<file path="config.mk">
export PLATFORM = ihp-sg13g2
export DESIGN_NAME = multicycle_controller
export DESIGN_NICKNAME = d
export VERILOG_FILES = /design/src/rtl/multicycle_controller.sv
export SDC_FILE = /design/constraint.sdc
export NUM_CORES = 1
export LEC_CHECK = 0
export BUFFER_PORTS_ARGS = -buffer_cell sg13g2_buf_2
export CORE_AREA = 24 24 87 90
export DETAILED_ROUTE_END_ITERATION = 7
export DIE_AREA = 0 0 111 114
export GPL_TIMING_DRIVEN = 0
export PLACE_DENSITY = 0.6
export SYNTH_ARGS = -nofsm -noshare
export SYNTH_HDL_FRONTEND = slang
export SYNTH_SLANG_ARGS = --single-unit
</file>
<file path="constraint.sdc">
create_clock -name clk -period 3.2 [get_ports clk]
set_input_delay 0.64 -clock clk [delete_from_list [all_inputs] [get_ports clk]]
set_output_delay 0.64 -clock clk [all_outputs]
set_load 0.01 [all_outputs]
</file>
<file path="src/rtl/multicycle_controller.sv">
// ---------------------------------------------------------------------------
// multicycle_controller
//   Main control FSM for a multicycle MIPS-style datapath. The state register
//   advances on every rising clock edge; all datapath controls are decoded
//   combinationally from the current state plus the OpCode/Funct fields of the
//   instruction register.
//
// Ports
//   clk          in   system clock, rising edge active
//   reset        in   synchronous reset, active low (0 = reset)
//   OpCode[5:0]  in   Instruction[31:26] from the instruction register
//   Funct[5:0]   in   Instruction[5:0]
//   PCWrite, PCWriteCond, IorD, MemRead, MemWrite, IRWrite, RegWrite,
//   ExtOp, LuiOp out  1-bit datapath controls
//   RegDst, MemtoReg, ALUSrcA, ALUSrcB, PCSource  out  2-bit mux selects
//   ALUOp[3:0]   out  operation class for the ALU-control decoder
//   State[3:0]   out  current FSM state (debug)
//   IllegalOp    out  sticky illegal-opcode flag
//
// Configuration
//   ILLEGAL_OP_TRAP_EN  when defined, an unknown opcode sets IllegalOp and
//                       parks the FSM in HALT until reset. When undefined,
//                       an unknown opcode is a 2-cycle NOP and IllegalOp is 0.
// ---------------------------------------------------------------------------
module multicycle_controller (
    input  logic       clk,
    input  logic       reset,
    input  logic [5:0] OpCode,
    input  logic [5:0] Funct,
    output logic       PCWrite,
    output logic       PCWriteCond,
    output logic       IorD,
    output logic       MemRead,
    output logic       MemWrite,
    output logic       IRWrite,
    output logic       RegWrite,
    output logic       ExtOp,
    output logic       LuiOp,
    output logic [1:0] RegDst,
    output logic [1:0] MemtoReg,
    output logic [1:0] ALUSrcA,
    output logic [1:0] ALUSrcB,
    output logic [1:0] PCSource,
    output logic [3:0] ALUOp,
    output logic [3:0] State,
    output logic       IllegalOp
);

    typedef enum logic [3:0] {
        S_IF     = 4'd0,
        S_ID     = 4'd1,
        S_MEMADR = 4'd2,
        S_MEMRD  = 4'd3,
        S_LWWB   = 4'd4,
        S_SW     = 4'd5,
        S_EXEC   = 4'd6,
        S_ALUWB  = 4'd7,
        S_BRANCH = 4'd8,
        S_JUMP   = 4'd9,
        S_HALT   = 4'd15
    } state_t;

    localparam logic [5:0] OP_RTYPE = 6'h00;
    localparam logic [5:0] OP_J     = 6'h02;
    localparam logic [5:0] OP_JAL   = 6'h03;
    localparam logic [5:0] OP_BEQ   = 6'h04;
    localparam logic [5:0] OP_ADDI  = 6'h08;
    localparam logic [5:0] OP_ADDIU = 6'h09;
    localparam logic [5:0] OP_SLTI  = 6'h0a;
    localparam logic [5:0] OP_SLTIU = 6'h0b;
    localparam logic [5:0] OP_ANDI  = 6'h0c;
    localparam logic [5:0] OP_LUI   = 6'h0f;
    localparam logic [5:0] OP_LW    = 6'h23;
    localparam logic [5:0] OP_SW    = 6'h2b;

    localparam logic [5:0] FN_SLL   = 6'h00;
    localparam logic [5:0] FN_SRL   = 6'h02;
    localparam logic [5:0] FN_SRA   = 6'h03;
    localparam logic [5:0] FN_JR    = 6'h08;
    localparam logic [5:0] FN_JALR  = 6'h09;

    state_t state_r;
    state_t next_state_s;

    // Register jumps (jr/jalr) are R-type but take the JUMP path.
    function automatic logic is_reg_jump(input logic [5:0] op, input logic [5:0] fn);
        return (op == OP_RTYPE) && ((fn == FN_JR) || (fn == FN_JALR));
    endfunction

    // Constant shifts take their first ALU operand from the shamt field.
    function automatic logic is_const_shift(input logic [5:0] fn);
        return (fn == FN_SLL) || (fn == FN_SRL) || (fn == FN_SRA);
    endfunction

    // State register; reset wins over every state, HALT included.
    always_ff @(posedge clk) begin
        if (!reset) begin
            state_r <= S_IF;
        end else begin
            state_r <= next_state_s;
        end
    end

`ifdef ILLEGAL_OP_TRAP_EN
    logic illegal_r;

    // Sticky flag, set on the ID->HALT transition and cleared only by reset.
    always_ff @(posedge clk) begin
        if (!reset) begin
            illegal_r <= 1'b0;
        end else if ((state_r == S_ID) && (next_state_s == S_HALT)) begin
            illegal_r <= 1'b1;
        end else begin
            illegal_r <= illegal_r;
        end
    end

    assign IllegalOp = illegal_r;
`else
    assign IllegalOp = 1'b0;
`endif

    assign State = state_r;

    // Next-state logic: instruction dispatch in ID, fixed successors elsewhere.
    always_comb begin
        next_state_s = S_IF;
        case (state_r)
            S_IF: begin
                next_state_s = S_ID;
            end
            S_ID: begin
                case (OpCode)
                    OP_LW, OP_SW: next_state_s = S_MEMADR;
                    OP_BEQ:       next_state_s = S_BRANCH;
                    OP_J, OP_JAL: next_state_s = S_JUMP;
                    OP_RTYPE: begin
                        if (is_reg_jump(OpCode, Funct)) begin
                            next_state_s = S_JUMP;
                        end else begin
                            next_state_s = S_EXEC;
                        end
                    end
                    OP_ADDI, OP_ADDIU, OP_ANDI, OP_SLTI, OP_SLTIU, OP_LUI: begin
                        next_state_s = S_EXEC;
                    end
                    default: begin
`ifdef ILLEGAL_OP_TRAP_EN
                        next_state_s = S_HALT;
`else
                        next_state_s = S_IF;
`endif
                    end
                endcase
            end
            S_MEMADR: begin
                if (OpCode == OP_LW) begin
                    next_state_s = S_MEMRD;
                end else if (OpCode == OP_SW) begin
                    next_state_s = S_SW;
                end else begin
                    next_state_s = S_IF;
                end
            end
            S_MEMRD:  next_state_s = S_LWWB;
            S_LWWB:   next_state_s = S_IF;
            S_SW:     next_state_s = S_IF;
            S_EXEC:   next_state_s = S_ALUWB;
            S_ALUWB:  next_state_s = S_IF;
            S_BRANCH: next_state_s = S_IF;
            S_JUMP:   next_state_s = S_IF;
            S_HALT: begin
`ifdef ILLEGAL_OP_TRAP_EN
                next_state_s = S_HALT;
`else
                next_state_s = S_IF;
`endif
            end
            default:  next_state_s = S_IF;
        endcase
    end

    // Output decode: Moore per state, qualified by OpCode/Funct where needed.
    always_comb begin
        PCWrite     = 1'b0;
        PCWriteCond = 1'b0;
        IorD        = 1'b0;
        MemRead     = 1'b0;
        MemWrite    = 1'b0;
        IRWrite     = 1'b0;
        RegWrite    = 1'b0;
        ExtOp       = 1'b0;
        LuiOp       = 1'b0;
        RegDst      = 2'd0;
        MemtoReg    = 2'd0;
        ALUSrcA     = 2'd0;
        ALUSrcB     = 2'd0;
        PCSource    = 2'd0;
        ALUOp       = 4'b0000;
        case (state_r)
            S_IF: begin
                MemRead = 1'b1;
                IRWrite = 1'b1;
                ALUSrcB = 2'd1;
                PCWrite = 1'b1;
            end
            S_ID: begin
                // Branch target PC+4+(imm<<2) is computed here into ALUOut.
                ALUSrcB = 2'd3;
                ExtOp   = 1'b1;
            end
            S_MEMADR: begin
                ALUSrcA = 2'd1;
                ALUSrcB = 2'd2;
                ExtOp   = 1'b1;
                ALUOp   = 4'b0100;
            end
            S_MEMRD: begin
                MemRead = 1'b1;
                IorD    = 1'b1;
            end
            S_LWWB: begin
                RegWrite = 1'b1;
                MemtoReg = 2'd1;
            end
            S_SW: begin
                MemWrite = 1'b1;
                IorD     = 1'b1;
            end
            S_EXEC: begin
                if (OpCode == OP_RTYPE) begin
                    ALUSrcA = is_const_shift(Funct) ? 2'd2 : 2'd1;
                    ALUOp   = 4'b0011;
                end else begin
                    ALUSrcA = 2'd1;
                    ALUSrcB = 2'd2;
                    ExtOp   = 1'b1;
                    case (OpCode)
                        OP_ADDI:  ALUOp = 4'b0100;
                        OP_ADDIU: ALUOp = 4'b0000;
                        OP_SLTI:  ALUOp = 4'b0101;
                        OP_SLTIU: ALUOp = 4'b0001;
                        OP_ANDI: begin
                            ALUOp = 4'b0110;
                            ExtOp = 1'b0;
                        end
                        OP_LUI:   LuiOp = 1'b1;
                        default:  ALUOp = 4'b0000;
                    endcase
                end
            end
            S_ALUWB: begin
                RegWrite = 1'b1;
                RegDst   = (OpCode == OP_RTYPE) ? 2'd1 : 2'd0;
            end
            S_BRANCH: begin
                ALUSrcA     = 2'd1;
                ALUOp       = 4'b0010;
                PCWriteCond = 1'b1;
                PCSource    = 2'd1;
            end
            S_JUMP: begin
                PCWrite = 1'b1;
                if ((OpCode == OP_J) || (OpCode == OP_JAL)) begin
                    PCSource = 2'd2;
                    if (OpCode == OP_JAL) begin
                        RegWrite = 1'b1;
                        MemtoReg = 2'd2;
                        RegDst   = 2'd2;
                    end else begin
                        RegWrite = 1'b0;
                    end
                end else begin
                    PCSource = 2'd3;
                    if (Funct == FN_JALR) begin
                        RegWrite = 1'b1;
                        MemtoReg = 2'd2;
                        RegDst   = 2'd1;
                    end else begin
                        RegWrite = 1'b0;
                    end
                end
            end
            S_HALT: begin
                PCWrite = 1'b0;
            end
            default: begin
                PCWrite = 1'b0;
            end
        endcase

        // No architectural write may happen while reset is held.
        if (!reset) begin
            PCWrite     = 1'b0;
            PCWriteCond = 1'b0;
            IRWrite     = 1'b0;
            RegWrite    = 1'b0;
            MemWrite    = 1'b0;
            MemRead     = 1'b0;
        end else begin
            IorD = IorD;
        end
    end

endmodule

</file>
* After elaboration in Yosys (flattened, before gate mapping)
Cells that the tools add are included.
Widths: inputs -> output; s select.
** Operators by class
- Equality and inequality tests :: 24
- Mux-type cells :: 45
- Reductions and logical operators :: 17
** Operators with widths (count)
- $eq 6x4->1 const B :: 8
- $pmux 4 s5 :: 2
- $eq 6x2->1 const B :: 4
- $mux 1 :: 23
- $eq 4x3->1 const B :: 4
- $pmux 2 s2 :: 4
- $reduce_or 2->1 :: 8
- $mux 2 :: 7
- $eq 6x6->1 const B :: 2
- $logic_not 6->1 :: 2
- $pmux 3 s4 :: 1
- $mux 3 :: 3
- $pmux 3 s3 :: 1
- $eq 4x2->1 const B :: 2
- $eq 4x4->1 const B :: 2
- $pmux 2 s4 :: 1
- $eq 6x3->1 const B :: 1
- $reduce_or 6->1 :: 1
- $eq 4x1->1 const B :: 1
- $logic_not 4->1 :: 1
- $logic_or 1x1->1 :: 4
- $mux 4 :: 1
- $pmux 1 s2 :: 2
- $logic_and 1x1->1 :: 1
** Storage, ports and cells
- Flip-flop bits (word level) :: 4
- Input port bits :: 14
- Output and inout port bits :: 28
- Logic and storage cells :: 87

* Longest topological paths before layout
Gate-level depths: netlist of the first run.
- Depth after elaboration :: 6
- Mapped depth :: 6
- Mapped depth without buffers :: 5

* Worst setup path before layout of the first run
Ideal clock, no wire load.
- Path type :: input -> output
- Start :: in OpCode[5]
- End :: out ALUSrcA[1]
- Data arrival time :: 1.321 ns
- Data required time :: 2.560 ns
- Slack :: 1.239 ns
- Cell stages on the path :: 5
- Path buffers :: 0
- Cells stage by stage :: or2_2 > nor4_2 > inv_2 > nor4_2 > and3_1
** On the way
- Cells in the longest elaborated chain, start to end :: 3
** RTL lines
- from (decl) :: RTL line 28 : input logic [5:0] OpCode,
- $logic_not 6->1 :: RTL line 231 : if (OpCode == OP_RTYPE) begin
- $mux 2 :: RTL line 231
- $pmux 2 s2 :: RTL line 200 : case (state_r)
- to (decl) :: RTL line 41 : output logic [1:0] ALUSrcA,
No other way between the ends.

* Worst setup path in the final report of the first run
- Start :: in OpCode[3]
- End :: out RegWrite
** On the way
- Cells in the longest elaborated chain, start to end :: 5
- Elaborated cells on any way between the ends :: 7
- Those cells by class :: eq/ne: 2; mux: 4; reduce/logical: 1
** RTL lines
- $eq 6x2->1 (on tied branches) :: RTL line 264, 266
- $mux 1 / $logic_or 1x1->1 (equally long branches) :: RTL line 266, 264
- $mux 1 * :: RTL line 264 : if ((OpCode == OP_J) || (OpCode == OP_JAL)) begin
- $pmux 1 s2 * :: RTL line 200
- $mux 1 * :: RTL line 293 : if (!reset) begin
- to (decl) :: RTL line 36 : output logic RegWrite,
Every way passes the cells marked *; elsewhere a longest branch is shown, timed or not.

==> summary.txt, run 1 <==
Floorplanning
  • Tap cells: 0
  • Initial Utilization: 34.2%
  • Core footprint: 0.00380 mm²
  • Die width: 111 µm
  • Standard-cell row count: 16
  • Die Span Y: 114 µm
  • Die Area: 0.0127 mm²
  • Top-level I/O count: 42

Yosys
  • Cell with the most instances after synthesis: nand2_1
  • Top cells by area in the synthesized netlist: dfrbpq_1 15%, nand2_1 7.3%, nor3_1 6.3%, nor4_1 5.9%, a21oi_1 5.6%
  • Mapped Avg Cell Area: 11.0 µm²
  • Netlist cell types: 32
  • Main synth FF type: dfrbpq_1
  • Cell area after synthesis: 0.00130 mm²
  • Proportion of netlist area held by the largest area contributor: 15.1%
  • Syn Inst Count: 118
  • Synth area leader: dfrbpq_1
  • Synth top cells by count: 13 x nand2_1, 9 x inv_1, 9 x nor3_1
  • FF+latch count, synth: 4
  • Yosys warning count: 1
  • Sequential share of the synthesized area: 15.1%

Detailed routing
  • Routed vias/inst: 5.64
  • Top sig layer: Metal4
  • DR pass1 iterations: 4
  • DR vias: 964
  • DRT Metal2 WL: 2160 µm
  • Antenna-violating nets left: 0
  • DR WL Metal3: 1790 µm
  • Residual DRC: 0
  • Overall routed net length: 4020 µm
  • Routed wl Metal4: 73 µm
  • 1st-iter DRT viols: 105
  • Routed length per instance: 23.5 µm

Final layout
  • FF+latch area: 196 µm²
  • Share of cells above drive strength 1: 31.0%
  • Number of flip-flops in the largest register: 4
  • Fillers: 259
  • Synth-to-layout area growth: 35.3%
  • Fin util: 46.3%
  • Number of antenna diodes: 0
  • Nets: 187
  • Area of the multi-input gates: 893 µm²
  • Post-route design area: 0.00176 mm²

STA
  • Setup TNS: 0 ns
  • Final min period: 2.37 ns
  • RSZ-0062 raised after global routing: no
  • FMAX: 422 MHz
  • Worst setup margin: 0.831 ns
  • Max-fanout violation count: 0
  • Fin crit share: 74.0%
  • Slew Limit Headroom: 86.5%
  • Max Slew Vio Count: 0
  • Final Hold Violating Endpoints: 0
  • Setup Viol. Count Final: 0
  • Slew at the pin with the worst max-slew slack: 0.339 ns
  • Skew final: 0.000792 ns

Clocking
  • Cts hold-fix bufs: 0
  • Clk pin slew, worst setup/hold paths: 0.03 ns
  • Cts bufs inserted: 3
  • Clk buf depth: 2
  • Cts repair resizes: 0
  • CTS Root Cell: buf_2
  • Worst-skew pair later-pin latency: 0.13 ns
  • H-Tree Level Count: 1
  • CTS tree: built
  • CTS Sinks: 4
  • Postcts setup bufs: 0

Pwr
  • Max VDD drop: 0.416 mV
  • Pwr/cell area: 85.6 mW/mm²
  • Pleak: 134 nW

Worst setup path
  • Slowest-stage cell, CP: nor4_1
  • Req. time, crit path: 2.56 ns
  • CP Capture Type: primary output
  • Slowest Stage Delay on Critical Path: 0.31 ns
  • Worst-path cell chain: buf_2 > buf_8 > buf_1 > nor4_1 > nand2_1 > nand3_1 > a21o_1 > a21oi_1 > buf_2
  • CP Max Fanout: 8
  • Crit path launch type: input port
  • Critical path class: input port to primary output
  • Critical Path Most Common Cell: buf_2
  • Worst path arrival time: 1.73 ns

Global route
  • Global-route wire length before repair: 6210 µm
  • Antenna violations before repair: 0
  • Vias in the first global route: 974
  • Largest net degree at the start of global routing: 9
  • Total gr overflow: 0
  • Overall routing resource usage: 4.44%

Min path
  • Worst hold path class: register to register

Placed design
  • # port buffers: 38
  • Gpl congestion: 0.544
  • Area post-placement: 0.00173 mm²
  • Dpl hpwl: 3500 µm
  • Pre-CTS setup slack: 0.831 ns

Run
  • Max Cap Viol: 0

Status
  • Run status: finished clean
-- worst max-delay path, delay by kind of cell --
kind                   cells  cell delay, ns
AO/OA/AOI/OAI              2            0.19
buffers and inverters      4            0.36
AND/OR/NAND/NOR            3            0.53
-- final timing paths --
path	slack, ns	cells after the start	end	startpoint
setup / recovery	0.83	9	RegWrite	OpCode[3]
hold / removal	0.48	3	State[2]	State[0]
setup reg to reg	1.96	7	State[2]	State[3]
hold reg to reg	0.48	3	State[2]	State[0]
-- routing by layer --
metal / track usage (%) / up-vias
Metal5: 0 / -
Metal4: 0 / 0
Metal3: 6.93 / 20
Metal2: 11.4 / 436
Metal1: - / 508
-- cell usage in the layout, fill, tap and decap left out, types with 3 or more instances in the layout --
cell,netlist,layout
a21oi_1,8,8
buf_1,6,14
buf_2,1,42
buf_8,3,3
dfrbpq_1,4,4
inv_1,9,9
nand2_1,13,13
nand3_1,6,6
nand4_1,3,3
nor2_1,7,7
nor2b_1,7,7
nor3_1,9,9
nor4_1,7,7
o21ai_1,8,8
tiehi,1,4
-- cell families (layout without fill, tap and decap cells) --
kind of cell    count (synthesis)  after routing  share of synthesized area (%)
simple gates                   69             69                           51.5
buf+inv                        21             70                           15.2
compound gates                 20             20                           14.9
flops                           4              4                           15.1
other cells                     2              6                           1.12
xor+xnor                        2              2                           2.23
-- through the flow --
stage	instances	hold slack (ns)	total power, mW
final	171	0.482	0.151
after global routing	171	0.522	0.161
after CTS	171	0.487	0.152
after detailed placement	168	0.472	0.121
after global placement	160	0.457	0.119
after floorplan	122	0.447	0.0996
-- where the power goes --
| part | switching (mW) | internal [mW] | total, mW |
|---|---|---|---|
| Combinational | 0.0276 | 0.0221 | 0.0498 |
| Clock | 0.0116 | 0.0182 | 0.0299 |
| Sequential | 0.00117 | 0.0697 | 0.0709 |
| Total | 0.0404 | 0.110 | 0.151 |
-- area by class of cell --
type	instances	area share (%)
sequential	4	11.1
clock buffer	3	1.55
timing repair buffer	46	22.9
multi-input combinational	91	50.7
tie	6	2.47
inverter	11	4.23
buffer	10	7.01
(Power assumes the default switching activity.)
==> inputs of run 2 (changes only) <==
--- a/config.mk
+++ b/config.mk
@@ -5,12 +5,13 @@
 export SDC_FILE = /design/constraint.sdc
 export NUM_CORES = 1
 export LEC_CHECK = 0
+export ABC_AREA = 1
 export BUFFER_PORTS_ARGS = -buffer_cell sg13g2_buf_2
 export CORE_AREA = 24 24 87 90
 export DETAILED_ROUTE_END_ITERATION = 7
 export DIE_AREA = 0 0 111 114
 export GPL_TIMING_DRIVEN = 0
-export PLACE_DENSITY = 0.6
+export PLACE_DENSITY = 0.58
 export SYNTH_ARGS = -nofsm -noshare
 export SYNTH_HDL_FRONTEND = slang
 export SYNTH_SLANG_ARGS = --single-unit
==> constraint.sdc (replaced) <==
create_clock -name clk -period 2.1 [get_ports clk]
set_input_delay 0.42 -clock clk [delete_from_list [all_inputs] [get_ports clk]]
set_output_delay 0.42 -clock clk [all_outputs]
set_load 0.01 [all_outputs]
==> summary.txt, run 2 <==
Status
  • Run status: finished clean (unchanged)

Yosys
  • Yosys warning count: 1 (unchanged)
  • FF+latch count, synth: 4 (unchanged)
  • Syn Inst Count: 119 (was 118)
  • Main synth FF type: dfrbpq_1 (unchanged)
  • Sequential share of the synthesized area: 17.3% (was 15.1%)
  • Top cells by area in the synthesized netlist: dfrbpq_1 17%, nor2_1 14%, nand2_1 13%, inv_1 9.1%, nand3_1 8.0% (was dfrbpq_1 15%, nand2_1 7.3%, nor3_1 6.3%, nor4_1 5.9%, a21oi_1 5.6%)
  • Synth area leader: dfrbpq_1 (unchanged)
  • Proportion of netlist area held by the largest area contributor: 17.3% (was 15.1%)
  • Synth top cells by count: 22 x nor2_1, 20 x nand2_1, 19 x inv_1 (was 13 x nand2_1, 9 x inv_1, 9 x nor3_1)
  • Cell area after synthesis: 0.00113 mm² (was 0.00130 mm²)
  • Cell with the most instances after synthesis: nor2_1 (was nand2_1)
  • Mapped Avg Cell Area: 9.53 µm² (was 11.0 µm²)
  • Netlist cell types: 22 (was 32)

Worst setup path
  • Buf/Inv on CP: 2 (was 4)
  • Critical path class: input port to primary output (unchanged)
  • CP Capture Type: primary output (unchanged)
  • CP Max Fanout: 7 (was 8)
  • FF-to-FF End: State[0] (was State[2])
  • Worst R2R Setup Slack: 0.96 ns (was 1.96 ns)
  • Crit path max-delay family: simple AND/OR/NAND/NOR gates (unchanged)
  • Crit path launch type: input port (unchanged)
  • R2R depth: 6 (was 7)
  • Worst path arrival time: 1.38 ns (was 1.73 ns)
  • Slowest Stage Delay on Critical Path: 0.19 ns (was 0.31 ns)
  • R2r startpoint: State[2] (was State[3])
  • Worst-path cell chain: buf_2 > nor2_2 > nand3_1 > nor2b_2 > nand4_1 > nand2_1 > nand3_1 > buf_2 (was buf_2 > buf_8 > buf_1 > nor4_1 > nand2_1 > nand3_1 > a21o_1 > a21oi_1 > buf_2)
  • Req. time, crit path: 1.68 ns (was 2.56 ns)
  • Slowest-stage cell, CP: nand3_1 (was nor4_1)

Detailed routing
  • 1st-iter DRT viols: 44 (was 105)
  • DR pass1 iterations: 4 (unchanged)
  • Residual DRC: 0 (unchanged)
  • Routed vias/inst: 4.98 (was 5.64)
  • Antenna-violating nets left: 0 (unchanged)
  • Overall routed net length: 3570 µm (was 4020 µm)
  • Routed length per instance: 21.6 µm (was 23.5 µm)
  • DR vias: 822 (was 964)

STA
  • Max Slew Vio Count: 0 (unchanged)
  • Final Hold Violating Endpoints: 0 (unchanged)
  • RSZ-0062 raised after global routing: no (unchanged)
  • Slew Limit Headroom: 90.1% (was 86.5%)
  • Setup TNS: 0 ns (unchanged)
  • Setup Viol. Count Final: 0 (unchanged)
  • Max-fanout violation count: 0 (unchanged)
  • Hold WS: 0.506 ns (was 0.482 ns)
  • Skew final: 0.00316 ns (was 0.000792 ns)
  • Slew at the pin with the worst max-slew slack: 0.248 ns (was 0.339 ns)
  • FMAX: 555 MHz
  • Fin crit share: 85.7%
  • Final min period: 1.80 ns

Clocking
  • Postcts setup bufs: 0 (unchanged)
  • CTS Root Cell: buf_2 (unchanged)
  • Clk pin slew, worst setup/hold paths: 0.03 ns (about the same)
  • Cts repair resizes: 0 (unchanged)
  • H-Tree Level Count: 1 (unchanged)
  • CTS tree: built (unchanged)
  • Cts bufs inserted: 3 (unchanged)
  • CTS Sinks: 4 (unchanged)
  • Cts hold-fix bufs: 0 (unchanged)
  • Worst-skew pair later-pin latency: 0.14 ns (was 0.13 ns)
  • Clk buf depth: 2 (unchanged)

Placed design
  • Gpl congestion: 0.559 (was 0.544)
  • # port buffers: 39 (was 38)
  • Dpl hpwl: 3150 µm (was 3500 µm)
  • Area post-placement: 0.00152 mm² (was 0.00173 mm²)

Global route
  • Overall routing resource usage: 3.95% (was 4.44%)
  • Antenna violations before repair: 0 (unchanged)
  • Largest net degree at the start of global routing: 8 (was 9)
  • Global-route wire length before repair: 5540 µm (was 6210 µm)
  • Vias in the first global route: 859 (was 974)
  • Total gr overflow: 0 (unchanged)

Pwr
  • Switching power: 0.0590 mW (was 0.0404 mW)
  • Flop pwr share: 50.0% (was 47.1%)
  • Sw frac: 26.7% (was 26.8%)
  • Clock group share of total power: 21.4% (was 19.9%)
  • Combinational cell fraction of total power: 28.6% (was 33.0%)
  • Pwr/cell area: 143 mW/mm² (was 85.6 mW/mm²)
  • P_int: 0.162 mW (was 0.110 mW)
  • Pleak: 141 nW (was 134 nW)
  • Max VDD drop: 0.934 mV (was 0.416 mV)
  • Final Power: 0.221 mW (was 0.151 mW)

Floorplanning
  • Standard-cell row count: 16 (unchanged)
  • Die Span Y: 114 µm (unchanged)
  • Die width: 111 µm (unchanged)
  • Initial Utilization: 29.8% (was 34.2%)
  • Top-level I/O count: 42 (unchanged)
  • Tap cells: 0 (unchanged)
  • Die Area: 0.0127 mm² (unchanged)
  • Core footprint: 0.00380 mm² (unchanged)

Min path
  • Min-delay src: reset (was State[0])
  • End of the worst hold path: State[1] (was State[2])
  • Hold depth: 3 (unchanged)
  • Worst hold path class: input port to register (was register to register)

Final layout
  • Nets: 181 (was 187)
  • Fillers: 291 (was 259)
  • Synth-to-layout area growth: 36.2% (was 35.3%)
  • Share of cells above drive strength 1: 32.1% (was 31.0%)
  • Post-route design area: 0.00154 mm² (was 0.00176 mm²)
  • Number of antenna diodes: 0 (unchanged)
  • Fin util: 40.6% (was 46.3%)
  • Number of flip-flops in the largest register: 4 (unchanged)
  • Most common cell after layout, fill and taps aside: buf_2 (unchanged)
  • Commonest non-fill, non-tap cells in the layout: 42 x buf_2, 22 x nor2_1, 20 x nand2_1 (was 42 x buf_2, 14 x buf_1, 13 x nand2_1)

Run
  • Max Cap Viol: 0 (unchanged)
[run 2: changes by cell type in the layout (fill, tap and decap cells not counted), sizes merged, moves of 8 or more]
cell,before,now
buf,59,44
inv,11,21
nand2,13,24
nor2,7,23
nor4,9,1
[run 2: layout make-up]
cell class,instances,area [µm²],area share [%]
plain buffers,2,14.5,0.940
clock buffers,3,27.2,1.76
inverters,21,122,7.87
multi-input cells,90,787,51.0
flip-flops and latches,4,196,12.7
tie cells,6,43.5,2.82
repair buffers,39,354,22.9
[run 2: how the worst max path moves through the flow]
stage	start	end	slack, ns	cells after the start
finish	OpCode[5]	ALUSrcA[0]	0.30	8
global route	OpCode[5]	ALUSrcA[0]	0.19	8
CTS	OpCode[5]	ALUSrcA[0]	0.30	8
detailed placement	OpCode[5]	ALUSrcA[0]	0.31	8
global placement	OpCode[5]	ALUSrcA[0]	0.32	8
floorplan	OpCode[5]	ALUSrcA[0]	0.63	6
[run 2: worst min-delay path: stages]
cell and delay (ns):
buf_2 0.06, o21ai_1 0.08, a21oi_1 0.05
[run 2: power groups by stage]
stage | registers [mW] | logic [mW] | clock network (mW)
5_1_grt | 0.111 | 0.0720 | 0.0514
3_5_place_dp | 0.111 | 0.0635 | 0
6_report | 0.110 | 0.0632 | 0.0473
3_3_place_gp | 0.111 | 0.0628 | 0
2_1_floorplan | 0.111 | 0.0334 | 0
4_1_cts | 0.110 | 0.0636 | 0.0480
[run 2: routing by layer]
layer	vias to the layer above	GRT usage, %	wire length [µm]
Metal3	4	5.66	1540
Metal5	-	0	0
Metal4	0	0	9
Metal2	355	10.9	2020
Metal1	463	-	-
[run 2: logic make-up after synthesis]
kind of cell	share of synthesized area, %
simple gates	57.9
buf+inv	12.0
compound gates	11.5
flops	17.3
other cells	1.28
[run 2: stage by stage]
step	instances	setup slack [ns]
after global routing	165	0.185
after detailed placement	162	0.306
final	165	0.299
after floorplan	123	0.630
after CTS	165	0.301
after global placement	162	0.323
==> inputs of run 3 (changes only) <==
--- a/config.mk
+++ b/config.mk
@@ -6,12 +6,14 @@
 export NUM_CORES = 1
 export LEC_CHECK = 0
 export ABC_AREA = 1
+export ABC_CLOCK_PERIOD_IN_PS = 2100
 export BUFFER_PORTS_ARGS = -buffer_cell sg13g2_buf_2
-export CORE_AREA = 24 24 87 90
+export CELL_PAD_IN_SITES_DETAIL_PLACEMENT = 1
+export CELL_PAD_IN_SITES_GLOBAL_PLACEMENT = 1
+export CORE_UTILIZATION = 27
 export DETAILED_ROUTE_END_ITERATION = 7
-export DIE_AREA = 0 0 111 114
 export GPL_TIMING_DRIVEN = 0
-export PLACE_DENSITY = 0.58
+export PLACE_DENSITY = 0.76
 export SYNTH_ARGS = -nofsm -noshare
 export SYNTH_HDL_FRONTEND = slang
 export SYNTH_SLANG_ARGS = --single-unit
==> summary.txt, run 3 (synthesized netlist as in run 2, its figures left out) <==
Final layout
  • Commonest non-fill, non-tap cells in the layout: 42 x buf_2, 22 x nor2_1, 20 x nand2_1 (unchanged)
  • Number of antenna diodes: 0 (unchanged)
  • Synth-to-layout area growth: 36.2% (unchanged)
  • Nets: 181 (unchanged)
  • Share of cells above drive strength 1: 32.1% (unchanged)
  • Fin util: 39.7% (was 40.6%)
  • Most common cell after layout, fill and taps aside: buf_2 (unchanged)
  • Post-route design area: 0.00154 mm² (unchanged)
  • Number of flip-flops in the largest register: 4 (unchanged)

STA
  • Hold WS: 0.525 ns (was 0.506 ns)
  • Final min period: 1.84 ns (was 1.80 ns)
  • Setup Viol. Count Final: 0 (unchanged)
  • Skew final: 0.000599 ns (was 0.00316 ns)
  • Fin crit share: 87.4% (was 85.7%)
  • FMAX: 545 MHz (was 555 MHz)
  • Slew Limit Headroom: 90.0% (was 90.1%)
  • RSZ-0062 raised after global routing: no (unchanged)
  • Slew at the pin with the worst max-slew slack: 0.251 ns (was 0.248 ns)
  • Max-fanout violation count: 0 (unchanged)
  • Final Hold Violating Endpoints: 0 (unchanged)
  • Setup TNS: 0 ns (unchanged)
  • Max Slew Vio Count: 0 (unchanged)

Global route
  • Global-route wire length before repair: 5670 µm (was 5540 µm)
  • Largest net degree at the start of global routing: 8 (unchanged)
  • Vias in the first global route: 891 (was 859)
  • Total gr overflow: 0 (unchanged)
  • Overall routing resource usage: 5.06% (was 3.95%)
  • Antenna violations before repair: 0 (unchanged)

Floorplanning
  • Top-level I/O count: 42 (unchanged)
  • Initial Utilization: 29.2% (was 29.8%)
  • Die Span Y: 99.8 µm (was 114 µm)
  • Core footprint: 0.00389 mm² (was 0.00380 mm²)
  • Standard-cell row count: 16 (unchanged)
  • Tap cells: 0 (unchanged)
  • Die Area: 0.00996 mm² (was 0.0127 mm²)
  • Die width: 99.8 µm (was 111 µm)

Detailed routing
  • Residual DRC: 0 (unchanged)
  • Antenna-violating nets left: 0 (unchanged)
  • Overall routed net length: 3600 µm (was 3570 µm)
  • DRT Metal2 WL: 2070 µm (was 2020 µm)
  • DR pass1 iterations: 4 (unchanged)
  • DR WL Metal3: 1530 µm (was 1540 µm)
  • Routed vias/inst: 5.22 (was 4.98)
  • DR vias: 861 (was 822)
  • Routed wl Metal4: 0 µm (was 9 µm)
  • 1st-iter DRT viols: 54 (was 44)
  • Routed length per instance: 21.8 µm (was 21.6 µm)

Clocking
  • Cts hold-fix bufs: 0 (unchanged)
  • CTS Root Cell: buf_2 (unchanged)
  • Clk buf depth: 2 (unchanged)
  • Postcts setup bufs: 0 (unchanged)
  • Cts bufs inserted: 3 (unchanged)
  • Worst-skew pair later-pin latency: 0.13 ns (was 0.14 ns)
  • H-Tree Level Count: 1 (unchanged)
  • Clk pin slew, worst setup/hold paths: 0.03 ns (about the same)
  • CTS Sinks: 4 (unchanged)
  • CTS tree: built (unchanged)
  • Cts repair resizes: 0 (unchanged)

Pwr
  • Flop pwr share: 49.8% (was 50.0%)
  • Max VDD drop: 1.33 mV (was 0.934 mV)
  • Pwr/cell area: 143 mW/mm² (about the same)
  • Clock group share of total power: 20.8% (was 21.4%)
  • Sw frac: 26.9% (was 26.7%)
  • P_int: 0.162 mW (about the same)
  • Final Power: 0.221 mW (about the same)
  • Switching power: 0.0597 mW (was 0.0590 mW)
  • Combinational cell fraction of total power: 29.4% (was 28.6%)
  • Pleak: 131 nW (was 141 nW)

Worst setup path
  • Req. time, crit path: 1.68 ns (about the same)
  • Crit path launch type: input port (unchanged)
  • CP Max Fanout: 7 (unchanged)
  • Critical path class: input port to primary output (unchanged)
  • CP Capture Type: primary output (unchanged)
  • Worst path arrival time: 1.42 ns (was 1.38 ns)

Placed design
  • Area post-placement: 0.00152 mm² (unchanged)
  • # port buffers: 39 (unchanged)
  • Dpl hpwl: 3160 µm (was 3150 µm)
  • Gpl congestion: 0.491 (was 0.559)

Run
  • Max Cap Viol: 0 (unchanged)

Status
  • Run status: finished clean (unchanged)

Min path
  • Worst hold path class: input port to register (unchanged)
run 3: critical path, stage by stage:
cell	delay [ns]
buf_2	0.06
nor2_2	0.14
nand3_1	0.21
nor2b_2	0.17
nand4_1	0.19
nand2_1	0.07
nand3_1	0.07
buf_2	0.09
run 3: power groups by stage:
stage	clock network, mW	logic [mW]	registers, mW
final	0.0461	0.0651	0.110
after global routing	0.0490	0.0728	0.111
after CTS	0.0456	0.0651	0.110
after detailed placement	0	0.0649	0.111
after global placement	0	0.0623	0.111
after floorplan	0	0.0334	0.111
run 3: cell type report:
type / count / area (µm²)
inverter: 21 / 122
timing repair buffer: 39 / 354
multi-input combinational: 90 / 787
buffer: 2 / 14.5
sequential: 4 / 196
fill: 344 / 2350
tie: 6 / 43.5
clock buffer: 3 / 27.2
run 3: path summary, 6_finish.rpt:
path	from	endpoint	slack, ns	depth (start not counted)
worst min-delay path	reset	State[1]	0.52	3
worst max register to register	State[2]	State[0]	0.95	6
worst max-delay path	OpCode[5]	ALUSrcA[0]	0.26	8
worst min register to register	State[0]	State[0]	0.52	4
run 3: metal layers:
layer	track usage [%]	up-vias	share of wire (%)
Metal5	0	-	0
Metal4	0	0	0
Metal3	6.96	0	43
Metal2	14.2	398	57
Metal1	-	463	-
run 3: per-stage QoR:
stage / cells / worst slack [ns]
floorplan: 123 / 0.630
detailed placement: 162 / 0.302
finish: 165 / 0.264
CTS: 165 / 0.297
global placement: 162 / 0.320
global route: 165 / 0.177
